==> src/rtl/sevenseg_scanner.sv <==
`default_nettype none
// ============================================================================
//  Module      : sevenseg_scanner
//  Description : Time-multiplexed eight-digit seven-segment driver. Digit codes
//                and decimal points are snapshotted once per frame, each slot
//                starts with an anode blanking window, and all outputs are
//                registered (one cycle behind the scan counter).
//                Optional brightness control is compiled in with the macro
//                SEVENSEG_DIM_EN (adds the 2-bit dim port).
//  Revision    : 1.0 - initial release
// ============================================================================
module sevenseg_scanner #(
    parameter int SLOT_CYCLES  = 100000,
    parameter int BLANK_CYCLES = 16
) (
    input  logic       clk,
    input  logic       rst,
    input  logic [6:0] d0,
    input  logic [6:0] d1,
    input  logic [6:0] d2,
    input  logic [6:0] d3,
    input  logic [6:0] d4,
    input  logic [6:0] d5,
    input  logic [6:0] d6,
    input  logic [6:0] d7,
    input  logic [7:0] dp_mask,
`ifdef SEVENSEG_DIM_EN
    input  logic [1:0] dim,
`endif
    output logic [6:0] segs_n,
    output logic       dp_n,
    output logic [7:0] an_n,
    output logic       frame_start
);

    localparam int                CNT_W      = $clog2(SLOT_CYCLES);
    localparam logic [CNT_W-1:0]  C_CNT_LAST = CNT_W'(SLOT_CYCLES - 1);
    localparam logic [31:0]       C_BLANK32  = 32'(BLANK_CYCLES);
`ifdef SEVENSEG_DIM_EN
    localparam logic [31:0]       C_SLOT32   = 32'(SLOT_CYCLES);
    localparam logic [31:0]       C_STEP32   = 32'((SLOT_CYCLES - BLANK_CYCLES) >> 2);
`endif

    // Scan position
    logic [CNT_W-1:0] cnt_q, cnt_d;
    logic [2:0]       digit_q, digit_d;

    // Frame snapshot of the inputs
    logic [7:0][6:0]  shadow_q, shadow_d;
    logic [7:0]       sdp_q, sdp_d;
`ifdef SEVENSEG_DIM_EN
    logic [1:0]       dim_q, dim_d;
    logic [31:0]      w_lim;
`endif

    // Registered outputs
    logic [6:0]       segs_q, segs_d;
    logic             dp_q, dp_d;
    logic [7:0]       an_q, an_d;
    logic             fs_q;

    logic             w_snap;
    logic [6:0]       w_code;
    logic             w_an_on;
    logic [31:0]      w_cnt32;

    // Segment pattern for one digit code, {g,f,e,d,c,b,a} active low
    function automatic logic [6:0] decode(input logic [6:0] c);
        logic [6:0] s;
        if (c[6]) begin
            s = 7'h7F;
        end else if (c[5:4] != 2'b00) begin
            s = 7'b0111111;
        end else begin
            case (c[3:0])
                4'h0:    s = 7'b1000000;
                4'h1:    s = 7'b1111001;
                4'h2:    s = 7'b0100100;
                4'h3:    s = 7'b0110000;
                4'h4:    s = 7'b0011001;
                4'h5:    s = 7'b0010010;
                4'h6:    s = 7'b0000010;
                4'h7:    s = 7'b1111000;
                4'h8:    s = 7'b0000000;
                4'h9:    s = 7'b0010000;
                4'hA:    s = 7'b0001000;
                4'hB:    s = 7'b0000011;
                4'hC:    s = 7'b1000110;
                4'hD:    s = 7'b0100001;
                4'hE:    s = 7'b0000110;
                default: s = 7'b0001110;
            endcase
        end
        return s;
    endfunction

    // Scan counter advance and snapshot capture
    always_comb begin
        w_snap  = (cnt_q == '0) && (digit_q == 3'd0);
        cnt_d   = cnt_q + CNT_W'(1);
        digit_d = digit_q;
        if (cnt_q == C_CNT_LAST) begin
            cnt_d   = '0;
            digit_d = digit_q + 3'd1;
        end
        shadow_d = shadow_q;
        sdp_d    = sdp_q;
`ifdef SEVENSEG_DIM_EN
        dim_d    = dim_q;
`endif
        if (w_snap) begin
            shadow_d = {d7, d6, d5, d4, d3, d2, d1, d0};
            sdp_d    = dp_mask;
`ifdef SEVENSEG_DIM_EN
            dim_d    = dim;
`endif
        end
    end

    // Output pattern for the current slot; the freshly captured snapshot is
    // used on the capture edge so slot 0 never shows the previous frame.
    always_comb begin
        w_code  = shadow_d[digit_q];
        w_cnt32 = 32'(cnt_q);
        w_an_on = (w_cnt32 >= C_BLANK32) && !w_code[6];
`ifdef SEVENSEG_DIM_EN
        if (dim_d == 2'd3) begin
            w_lim = C_SLOT32;
        end else begin
            w_lim = C_BLANK32 + C_STEP32 * (32'(dim_d) + 32'd1);
        end
        w_an_on = w_an_on && (w_cnt32 < w_lim);
`endif
        segs_d = decode(w_code);
        dp_d   = ~sdp_d[digit_q];
        an_d   = w_an_on ? ~(8'b1 << digit_q) : 8'hFF;
    end

    // State and output registers with immediate reset to the blank display
    always_ff @(posedge clk or posedge rst) begin
        if (rst) begin
            cnt_q    <= '0;
            digit_q  <= 3'd0;
            shadow_q <= {8{7'h7F}};
            sdp_q    <= 8'h00;
`ifdef SEVENSEG_DIM_EN
            dim_q    <= 2'd0;
`endif
            segs_q   <= 7'h7F;
            dp_q     <= 1'b1;
            an_q     <= 8'hFF;
            fs_q     <= 1'b0;
        end else begin
            cnt_q    <= cnt_d;
            digit_q  <= digit_d;
            shadow_q <= shadow_d;
            sdp_q    <= sdp_d;
`ifdef SEVENSEG_DIM_EN
            dim_q    <= dim_d;
`endif
            segs_q   <= segs_d;
            dp_q     <= dp_d;
            an_q     <= an_d;
            fs_q     <= w_snap;
        end
    end

    assign segs_n      = segs_q;
    assign dp_n        = dp_q;
    assign an_n        = an_q;
    assign frame_start = fs_q;

endmodule
`default_nettype wire

==> config.mk <==
export PLATFORM = asap7
export DESIGN_NAME = sevenseg_scanner
export DESIGN_NICKNAME = d
export VERILOG_FILES = /design/src/rtl/sevenseg_scanner.sv
export SDC_FILE = /design/constraint.sdc
export NUM_CORES = 1
export LEC_CHECK = 0
export BUFFER_PORTS_ARGS = -buffer_cell BUFx2_ASAP7_75t_R
export CORE_UTILIZATION = 59
export CORNER = BC
export DETAILED_ROUTE_END_ITERATION = 10
export PLACE_DENSITY = 0.82
export SLEW_MARGIN = 15
export SYNTH_ARGS = -nofsm -noshare
export SYNTH_HDL_FRONTEND = slang
export SYNTH_SLANG_ARGS = --single-unit
==> constraint.sdc <==
# times in ps, capacitances in fF
create_clock -name clk -period 530 [get_ports clk]
set_input_delay 79.5 -clock clk [delete_from_list [all_inputs] [get_ports clk]]
set_output_delay 79.5 -clock clk [all_outputs]
set_load 2 [all_outputs]
==> reports/qor.txt, run 1 <==
Outcome = completed
Number of port buffers = 82
DRT antenna net count = 0
Setup Viol. Count Final = 0
Detailed-route via count = 5983
CP Launch Type = flop
Worst R2R Path Depth = 10
Final worst slack = 113.1 ps
Clock sinks = 101
CTS Buf Count = 9
Chip height = 14.04 um
WL final = 1.728 mm
Tmin final = 416.9 ps
ANT cells = 0
DRT M2 WL = 567 um
Worst-Margin Slew = 167.4 ps
Initial Util = 60.01%
Synth unique cells = 39
DRC = 0
Via count of the first global-routing pass = 5597
Chip width = 14.04 um
Hold path depth = 1
Clk root buf = BUFx4
Crit path DAT = 454 ps
DRT Pass-1 Iters = 4
GR Util All Layers = 11.00%
Sequential area share after synthesis = 44.80%
DRT iter0 DRCs = 162
Clk slew on worst S/H paths = 22 ps
Filler cells = 731
Primary FF master, synth = DFFASRHQNx1
Worst Path Required = 567 ps
Synth Cell Area = 85.47 um^2
CTS tree = built
Fin crit share = 78.66%
Hold buffers post-CTS = 0
Worst-Skew Late Latency = 50 ps
Worst vdd ir = 1.440 mV
First-pass GRT wire length = 2.752 mm
Area grow syn2layout = 14.79%
Util after Layout = 68.89%
Hold Crit Class = flop to flop
Sum of negative setup slack = 0 ps
Die area = 197.0 um^2
Cells after Synth = 562
Slew HR = 47.70%
Vias per std cell = 7.296
Routed M3 length = 876 um
Final Max Tran Viols = 0
Ys Warns = 1
Final Hold Fails = 0
Power Dens Cells = 4765 nW/um^2
Boundary Pins = 83
Core area = 142.4 um^2
Syn Area/Cell = 0.1521 um^2
Max Root-Sink Buffers = 2
Aggregate global routing overflow = 0
Largest net degree at the start of global routing = 54
Max-cap violations = 0
H-tree depth = 3
Peak Freq = 2399 MHz
Worst slack, placed = 130.6 ps
Number of setup buffers added after CTS = 0
Unrepaired setup endpoints after global routing = no
M4 routed WL = 222 um
Worst Skew = 3.957 ps
RD Place Congestion = 0.5587
Worst Path Max Fanout = 38
Crit end category = flop
NumNets Final = 793
Post-CTS sizing = 0
FP Rows = 44
Asr flop ratio synth = 100.0%
Share of cells above drive strength 1 = 33.33%
HPWL after DPL = 1.261 mm
DP Area = 96.14 um^2
Final instance area = 98.11 um^2
FF+latch count, synth = 101
Pleak = 47.19 nW
Critical path class = flop to flop
Per-cell routed wire length = 2.107 um
-- path summary, 6_finish.rpt --
| check | from | end | slack, ps |
|---|---|---|---|
| min in group asynchronous | rst | frame_start | 56 |
| max | cnt_q[0] | segs_n[2] | 113 |
| min | shadow_q[13] | shadow_q[13] | 38 |
| max in group asynchronous | rst | shadow_q[21] | 315 |
| min reg2reg | shadow_q[13] | shadow_q[13] | 38 |
| max reg2reg | cnt_q[0] | segs_n[2] | 113 |
-- synthesized netlist by cell type (4+ instances only) --
cell | number | share of area [%]
OR2x2 | 17 | 1.7
AO21x1 | 48 | 4.9
OA211x2 | 19 | 2.6
OR5x1 | 6 | 0.82
OR3x1 | 11 | 1.1
OA31x2 | 21 | 5.4
XOR2x2 | 9 | 1.7
INVx1 | 49 | 2.5
AOI21x1 | 13 | 1.8
NOR2x1 | 48 | 4.9
BUFx2 | 26 | 2.2
AO221x1 | 6 | 1.0
AO31x2 | 12 | 3.3
AOI22x1 | 4 | 0.68
AND3x1 | 9 | 0.92
OR4x1 | 21 | 2.5
AND2x2 | 36 | 3.7
OA21x2 | 10 | 1.2
AND4x1 | 20 | 2.4
DFFASRHQNx1 | 101 | 45
OAI21x1 | 12 | 1.6
BUFx3 | 7 | 0.72
NAND2x1 | 31 | 3.2
-- per-stage QoR --
step / cells / total power [mW] / hold WS, ps
after floorplan: 662 / 0.2872 / 36.21
after global placement: 804 / 0.3036 / 37.27
after detailed placement: 804 / 0.3046 / 37.65
after CTS: 820 / 0.4677 / 37.89
after global routing: 820 / 0.4806 / 36.60
final: 820 / 0.4675 / 38.20
-- power breakdown --
part	leakage (nW)	switching, mW	internal (mW)	total (mW)
Combinational	34.0	0.0335	0.0317	0.0652
Sequential	11.9	0.00741	0.226	0.234
Clock	1.37	0.0990	0.0697	0.169
Total	47.2	0.140	0.328	0.467
-- metal layers --
layer | track usage, % | up-vias
M6 | 0 | 0
M2 | 24.69 | 3256
M4 | 3.171 | 64
M5 | 3.480 | 2
M3 | 22.46 | 467
M7 | 0 | -
M1 | - | 2194
-- layout by cell type, fill, tap and decap left out, drive strengths merged --
master / instances
OR3: 13
NAND3: 2
BUF: 103
NAND2: 32
AO31: 12
MAJ: 1
OR5: 6
AND2: 36
OA211: 19
OA21: 10
INV: 53
AOI22: 4
AO21: 48
XNOR2: 3
DFFASRHQN: 101
AOI21: 13
NOR2: 48
AND3: 9
AO22: 1
CKINVDC: 1
AO221: 7
AND4: 21
XOR2: 9
AOI221: 2
TIEHI: 101
AOI211: 1
OAI21: 12
OR2: 17
NOR3: 3
OA33: 2
OA31: 21
OR4: 21
-- sequential cells by signal, summed over array words and instances, names as in the netlist --
name	cells
sdp_q	8
dp_n	1
cnt_q	17
shadow_q	56
digit_q	3
an_n	8
frame_start	1
segs_n	7
-- critical path, cell delays in order, from the launching register on --
cell and delay (ps):
DFFASRHQNx1 59, AND4x2 33, NAND2x2 34, OR3x2 57, INVx2 62, BUFx3 43, OAI21x1 10, OA211x2 24
AOI22x1 16, OR2x2 24, AO221x1 17
-- cell type report --
cell class | count | area, um^2 | area share (%)
tie cells | 101 | 4.418 | 4.503
flip-flops and latches | 101 | 38.29 | 39.03
well taps | 88 | 2.566 | 2.616
clock inverters | 4 | 0.5686 | 0.5796
inverters | 50 | 2.231 | 2.274
multi-input cells | 373 | 41.87 | 42.68
clock buffers | 12 | 1.400 | 1.427
repair buffers | 91 | 6.765 | 6.896
-- cell families (layout without fill, tap and decap cells) --
kind of cell             Yosys count  after routing  synth area share, %
AND/OR/NAND/NOR                  208            208                22.76
AO/OA/AOI/OAI                    152            152                23.83
flip-flops                       101            101                44.80
buffers and inverters             87            157                6.158
XOR/XNOR                          12             12                2.252
adder cells (fa/ha/maj)            1              1               0.1535
other                              1            101              0.05118
Note: power is estimated with default switching activity, not from simulation.
==> inputs of run 2 (changes only) <==
ABC_AREA = 1   (was not set)
CORE_UTILIZATION = 53   (was 59)
PLACE_DENSITY = 0.78   (was 0.82)
clock period = 380 ps   (was 530 ps; I/O delays follow)
==> run 2 against run 1 <==
Net effect:
- clock-buffer cell count decreased by 2
- combinational power increased by 44%
- sequential share of layout area decreased by 1.8 points
- setup slack got worse by 88 ps
- sequential cell count unchanged
- sequential power increased by 37%
- fmax increased by 18%
- critical path depth increased by 3
- cell area increased by 4.7%
- critical endpoint is now segs_n[3]
==> reports/qor.txt, run 2 <==
Outcome = completed
Ys Warns = 1 (unchanged)
Fin crit share = 93.32% (+15 points)
Syn Area/Cell = 0.1405 um^2 (-7.6%)
DRT Pass-1 Iters = 3 (-1)
WL final = 1.647 mm (-4.7%)
Vias per std cell = 6.480 (-11%)
Max Root-Sink Buffers = 2 (unchanged)
Crit end category = flop
Most frequent cell after synthesis = NAND2x1
Worst Skew = 3.409 ps (-0.5477 ps)
Top cell type's share of synthesized area = 43.06% (-1.7 points)
Logic pwr share = 14.7% (+0.8 points)
DP Area = 100.8 um^2 (+4.9%)
Unrepaired setup endpoints after global routing = no
Worst R2R Path Depth = 13 (+3)
Clk root buf = BUFx4
Final Max Tran Viols = 0 (unchanged)
FF+latch count, synth = 101 (unchanged)
Peak Freq = 2820 MHz (+18%)
Final instance area = 102.7 um^2 (+4.7%)
Post-synth top cells = NAND2x1, DFFASRHQNx1, INVx1, AOI21x1, OAI21x1
Worst-Skew Late Latency = 50 ps (about the same)
Largest regs = shadow_q x56, cnt_q x17
CP Cell Sequence = AND2x4, NAND2x1, NOR2x2, BUFx3, NAND3x1, AOI21x1, NOR2x1, AOI21x1, NOR2x2, INVx1, NAND2x1, AOI21x1, NAND2x1
Chip width = 14.95 um (+6.5%)
Worst slack, placed = 21.53 ps (-109.0 ps)
Largest net degree at the start of global routing = 102 (+89%)
Clk slew on worst S/H paths = 24 ps (about the same)
Core area = 163.8 um^2 (+15%)
DRC = 0 (unchanged)
Commonest non-fill, non-tap cell in the layout = NAND2x1
Final worst slack = 25.39 ps (-87.72 ps)
Clock share of power = 34.8% (-1.3 points)
Max-cap violations = 0 (unchanged)
Util after Layout = 62.73% (-6.2 points)
FP Rows = 47 (+6.8%)
Area grow syn2layout = 15.55%
GR Util All Layers = 9.306% (-1.7 points)
Chip height = 14.95 um (+6.5%)
P_int = 0.4299 mW (+31%)
Hold Crit Class = input pin to flop
RD Place Congestion = 0.5651 (+1.1%)
Initial Util = 54.29% (-5.7 points)
Worst Path Max Fanout = 29 (-24%)
Post-CTS sizing = 0 (unchanged)
Top reg by flops = shadow_q
Slew HR = 34.88% (-13 points)
Sum of negative setup slack = 0 ps (unchanged)
Area of the multi-input gates = 43.67 um^2 (+4.3%)
Sw Share = 32.44% (+2.5 points)
Critical path's slowest cell = DFFASRHQNx1
Psw = 0.2064 mW (+48%)
Detailed-route via count = 5929 (-0.90%)
Cells after Synth = 633 (+13%)
DRT antenna net count = 0 (unchanged)
Pleak = 49.97 nW (+5.9%)
CP Launch Type = flop
Worst-Margin Slew = 208.4 ps (+41.03 ps)
Hold path depth = 2 (+1)
Hold buffers post-CTS = 0 (unchanged)
Sequential area share after synthesis = 43.06% (-1.7 points)
HPWL after DPL = 1.246 mm (-1.3%)
FF+latch area = 38.29 um^2 (unchanged)
Top cells by area, synth = DFFASRHQNx1, NAND2x1, AOI21x1
Tmin final = 354.6 ps (-62.28 ps)
Worst vdd ir = 2.041 mV (+42%)
ANT cells = 0 (unchanged)
H-tree depth = 3 (unchanged)
CTS tree = built
Setup Viol. Count Final = 0 (unchanged)
Number of setup buffers added after CTS = 0 (unchanged)
Clock sinks = 101 (unchanged)
Power Dens Cells = 6194 nW/um^2 (+30%)
Via count of the first global-routing pass = 5737 (+2.5%)
Boundary Pins = 83 (unchanged)
Worst Path Required = 417 ps (-150 ps)
Max reg flops = 56 (unchanged)
Final Hold Fails = 0 (unchanged)
Synth unique cells = 27 (-31%)
First-pass GRT wire length = 2.721 mm (-1.1%)
Synth Cell Area = 88.91 um^2 (+4.0%)
CTS Buf Count = 9 (unchanged)
Die area = 223.5 um^2 (+13%)
Aggregate global routing overflow = 0 (unchanged)
Area leader, netlist = DFFASRHQNx1
Filler cells = 885 (+21%)
DRT iter0 DRCs = 82 (-49%)
Tot Pwr = 0.6363 mW (+36%)
Crit path DAT = 391 ps (-62 ps)
Number of port buffers = 82 (unchanged)
Asr flop ratio synth = 100.0% (unchanged)
Peak per-stage delay on the critical path = 56 ps (-6 ps)
NumNets Final = 882 (+11%)
Share of cells above drive strength 1 = 20.22% (-13 points)
Primary FF master, synth = DFFASRHQNx1
Seq pwr share = 50.5% (+0.5 points)
Critical path class = flop to flop
Per-cell routed wire length = 1.800 um (-15%)
Most frequent cells in the layout = NAND2x1, DFFASRHQNx1, TIEHIx1
run 2: cell count changes after synthesis, moves of 17 or more:
cell | before | now
NAND2x1 | 31 | 103
AOI21x1 | 13 | 57
INVx1 | 49 | 92
OAI21x1 | 12 | 55
NAND3x1 | 2 | 33
AND2x2 | 36 | 15
OA31x2 | 21 | 0
AND4x1 | 20 | 0
OA211x2 | 19 | 1
OR2x2 | 17 | 0
run 2: per-layer routing:
metal / global-route usage [%] / up-vias / routed length, um
M7: 0 / - / 0
M6: 0 / 0 / 0
M5: 3.196 / 0 / 60
M4: 2.036 / 57 / 130
M3: 19.52 / 310 / 858
M2: 20.63 / 3298 / 597
M1: - / 2264 / -
run 2: kinds of logic (layout without fill, tap and decap cells):
family	count (synthesis)	after routing	share of synthesized area, %
AND/OR/NAND/NOR	235	235	27.21
other	1	101	0.04920
buffers and inverters	123	211	7.773
AO/OA/AOI/OAI	161	161	19.74
flip-flops	101	101	43.06
XOR/XNOR	12	12	2.165
run 2: cell type report:
| class | instances | area share [%] |
|---|---|---|
| tie | 101 | 4.300 |
| timing repair buffer | 100 | 7.522 |
| sequential | 101 | 37.27 |
| clock buffer | 10 | 1.064 |
| inverter | 95 | 4.144 |
| clock inverter | 6 | 0.5251 |
| multi-input combinational | 408 | 42.51 |
| tap | 94 | 2.668 |
run 2: power by group through the flow:
stage | Clock (mW) | Sequential (mW) | Combinational, mW
finish | 0.221 | 0.321 | 0.0936
global route | 0.236 | 0.322 | 0.0990
CTS | 0.226 | 0.321 | 0.0933
detailed placement | 0 | 0.331 | 0.0930
global placement | 0 | 0.330 | 0.0918
floorplan | 0 | 0.330 | 0.0664
run 2: metrics by stage:
step	std cells	hold slack, ps
2_1_floorplan	733	32.95
3_3_place_gp	896	35.19
3_5_place_dp	896	35.35
4_1_cts	912	16.84
5_1_grt	915	15.83
6_report	915	19.00
run 2: worst max-delay path: cells and delay by family (launching register included):
family,cells,cell delay (ps)
flops,1,56
simple gates,8,166
buf+inv,2,60
compound gates,3,40
run 2: path summary, 6_finish.rpt:
path | startpoint | to | slack, ps
max | digit_q[1] | segs_n[3] | 25
min | dp_mask[6] | sdp_q[6] | 19
max reg2reg | digit_q[1] | segs_n[3] | 25
min reg2reg | cnt_q[0] | cnt_q[0] | 35
max in group asynchronous | rst | shadow_q[1] | 244
min in group asynchronous | rst | sdp_q[4] | 44
==> inputs of run 3 (changes only) <==
SETUP_SLACK_MARGIN = 40.0   (was not set)
clock period = 311 ps   (was 380 ps; I/O delays follow)
==> run 3 against run 2 <==
Net effect:
- utilization is 7.0 points higher
- critical path type unchanged
- highest routed layer unchanged
- via count rose by 7.5%
- clock power grew 17%
- cell count is 7.9% higher
- sequential power increased by 22%
==> reports/qor.txt, run 3 (synthesis gave the netlist of run 2 again) <==
Slew HR = 59.35% (+24 points)
Final Hold Fails = 0 (unchanged)
Hold path depth = 2 (unchanged)
Chip width = 14.95 um (unchanged)
RR Endpoint = segs_n[0]
Detailed-route via count = 6372 (+7.5%)
HPWL after DPL = 1.364 mm (+9.5%)
Max-cap violations = 0 (unchanged)
Worst-Margin Slew = 130.1 ps (-78.30 ps)
Fin crit share = 96.93% (+3.6 points)
Area grow syn2layout = 28.40%
Tot Pwr = 0.7815 mW (+23%)
Final Max Tran Viols = 0 (unchanged)
Per-cell routed wire length = 1.915 um (+6.4%)
Largest net degree at the start of global routing = 45 (-56%)
Finished Layout Cells = 987 (+7.9%)
WL final = 1.890 mm (+15%)
Worst-Skew Late Latency = 49 ps (about the same)
Aggregate global routing overflow = 0 (unchanged)
Largest regs = shadow_q x56, cnt_q x17
Critical path class = flop to flop
P_int = 0.5242 mW (+22%)
CP Launch Type = flop
Final worst slack = 9.537 ps (-15.85 ps)
FP Rows = 47 (unchanged)
Top reg by flops = shadow_q
Outcome = completed
Most frequent cells in the layout = DFFASRHQNx1, TIEHIx1, NAND2x1
CTS Buf Count = 9 (unchanged)
Clock sinks = 101 (unchanged)
Logic pwr share = 16.8% (+2.1 points)
Share of cells above drive strength 1 = 31.13% (+11 points)
Peak Freq = 3317 MHz (+18%)
R2R setup slack = 10 ps (-16 ps)
Final instance area = 114.2 um^2 (+11%)
GR Util All Layers = 10.41% (+1.1 points)
Power Dens Cells = 6845 nW/um^2 (+11%)
H-tree depth = 3 (unchanged)
DRT iter0 DRCs = 136 (+66%)
Tmin final = 301.5 ps (-53.15 ps)
Vias per std cell = 6.456 (-0.37%)
Util after Layout = 69.71% (+7.0 points)
Boundary Pins = 83 (unchanged)
Unrepaired setup endpoints after global routing = yes
NumNets Final = 954 (+8.2%)
Crit end category = flop
Placed cell count = 919 (+2.6%)
Number of port buffers = 82 (unchanged)
Max Root-Sink Buffers = 2 (unchanged)
DP Area = 103.6 um^2 (+2.7%)
Chip height = 14.95 um (unchanged)
Worst Path Required = 347 ps (-70 ps)
Sw Share = 32.92% (+0.48 points)
DRT antenna net count = 0 (unchanged)
DRT Pass-1 Iters = 3 (unchanged)
Die area = 223.5 um^2 (unchanged)
ANT cells = 0 (unchanged)
Hold buffers post-CTS = 0 (unchanged)
Hold Crit Class = input pin to flop
CTS tree = built
Worst slack, placed = -0.4561 ps (-21.99 ps)
Core area = 163.8 um^2 (unchanged)
Worst Path Max Fanout = 5 (-83%)
Psw = 0.2572 mW (+25%)
Clock share of power = 33.0% (-1.8 points)
Worst reg2reg startpoint = cnt_q[13]
Initial Util = 54.29% (unchanged)
Max reg flops = 56 (unchanged)
Via count of the first global-routing pass = 6029 (+5.1%)
DRC = 0 (unchanged)
Hold Crit Start = dp_mask[7]
RD Place Congestion = 0.5457 (-3.4%)
Seq pwr share = 50.2% (-0.3 points)
Worst Skew = 3.715 ps (+0.3055 ps)
Setup Viol. Count Final = 0 (unchanged)
Pleak = 63.56 nW (+27%)
Worst Hold End = sdp_q[7]
Worst vdd ir = 2.610 mV (+28%)
First-pass GRT wire length = 3.005 mm (+10%)
Clk root buf = BUFx4
Worst R2R Path Depth = 15 (+2)
Crit path DAT = 337 ps (-54 ps)
Clk slew on worst S/H paths = 23 ps (about the same)
==> run 3: cell count changes in the layout (fill, tap and decap cells not counted), moves of 4 or more <==
cell	previous run	this run
BUFx4f	0	4
BUFx3	15	62
NAND2x1	103	90
NAND3x1	33	15
NAND2x2	5	18
BUFx6f	3	20
INVx1	91	87
NAND3x2	0	18
==> run 3: layout make-up <==
| type | instances | area, um^2 |
|---|---|---|
| fill | 803 | 49.62 |
| multi-input combinational | 409 | 47.33 |
| sequential | 101 | 38.29 |
| timing repair buffer | 171 | 15.57 |
| tie | 101 | 4.418 |
| inverter | 95 | 4.330 |
| tap | 94 | 2.741 |
| clock buffer | 11 | 1.064 |
| clock inverter | 5 | 0.4228 |
==> run 3: worst max-delay path by stage <==
stage / from / depth (start not counted) / endpoint / slack, ps
global route: cnt_q[13] / 15 / segs_n[0] / 3
CTS: cnt_q[13] / 14 / segs_n[2] / 18
finish: cnt_q[13] / 15 / segs_n[0] / 10
global placement: cnt_q[8] / 14 / segs_n[5] / 4
floorplan: cnt_q[12] / 14 / segs_n[0] / 23
detailed placement: cnt_q[8] / 14 / segs_n[5] / -0.5
==> run 3: power groups by stage <==
stage,clock [mW],combinational (mW),sequential (mW)
after floorplan,0,0.0823,0.404
after global placement,0,0.116,0.403
after detailed placement,0,0.118,0.404
after CTS,0.260,0.123,0.392
after global routing,0.273,0.138,0.393
final,0.258,0.131,0.392
==> run 3: repair_timing <==
action / in CTS / in global routing
pin swaps: 25 / 34
resized for setup: 29 / 30
setup endpoints to repair: 15 / 15
setup buffers: 25 / 24
cloned: 3 / 0
==> run 3: routing by layer <==
metal / wire, um / track usage (%)
M2: 641 / 23.50
M3: 1016 / 22.17
M4: 181 / 2.036
M5: 51 / 2.940
M6: 0 / 0
M7: 0 / 0
==> run 3: per-stage QoR <==
stage	setup TNS, ps	hold WS [ps]
2_1_floorplan	0	32.95
5_1_grt	0	5.499
4_1_cts	0	7.438
3_5_place_dp	-0.4561	35.77
3_3_place_gp	0	34.65
6_report	0	8.095
==> run 3: critical path, cell delays in order (launching register included) <==
cell and delay (ps):
DFFASRHQNx1 51, NAND2x1 16, NOR2x1 15, NAND2x2 16, NOR2x2 17, BUFx6f 18, BUFx6f 14, AO21x1 19
AOI21x1 11, NOR2x1 14, AOI21x1 14, NOR2x2 19, BUFx6f 20, AOI21x1 14, AOI21x1 12, NAND2x1 12
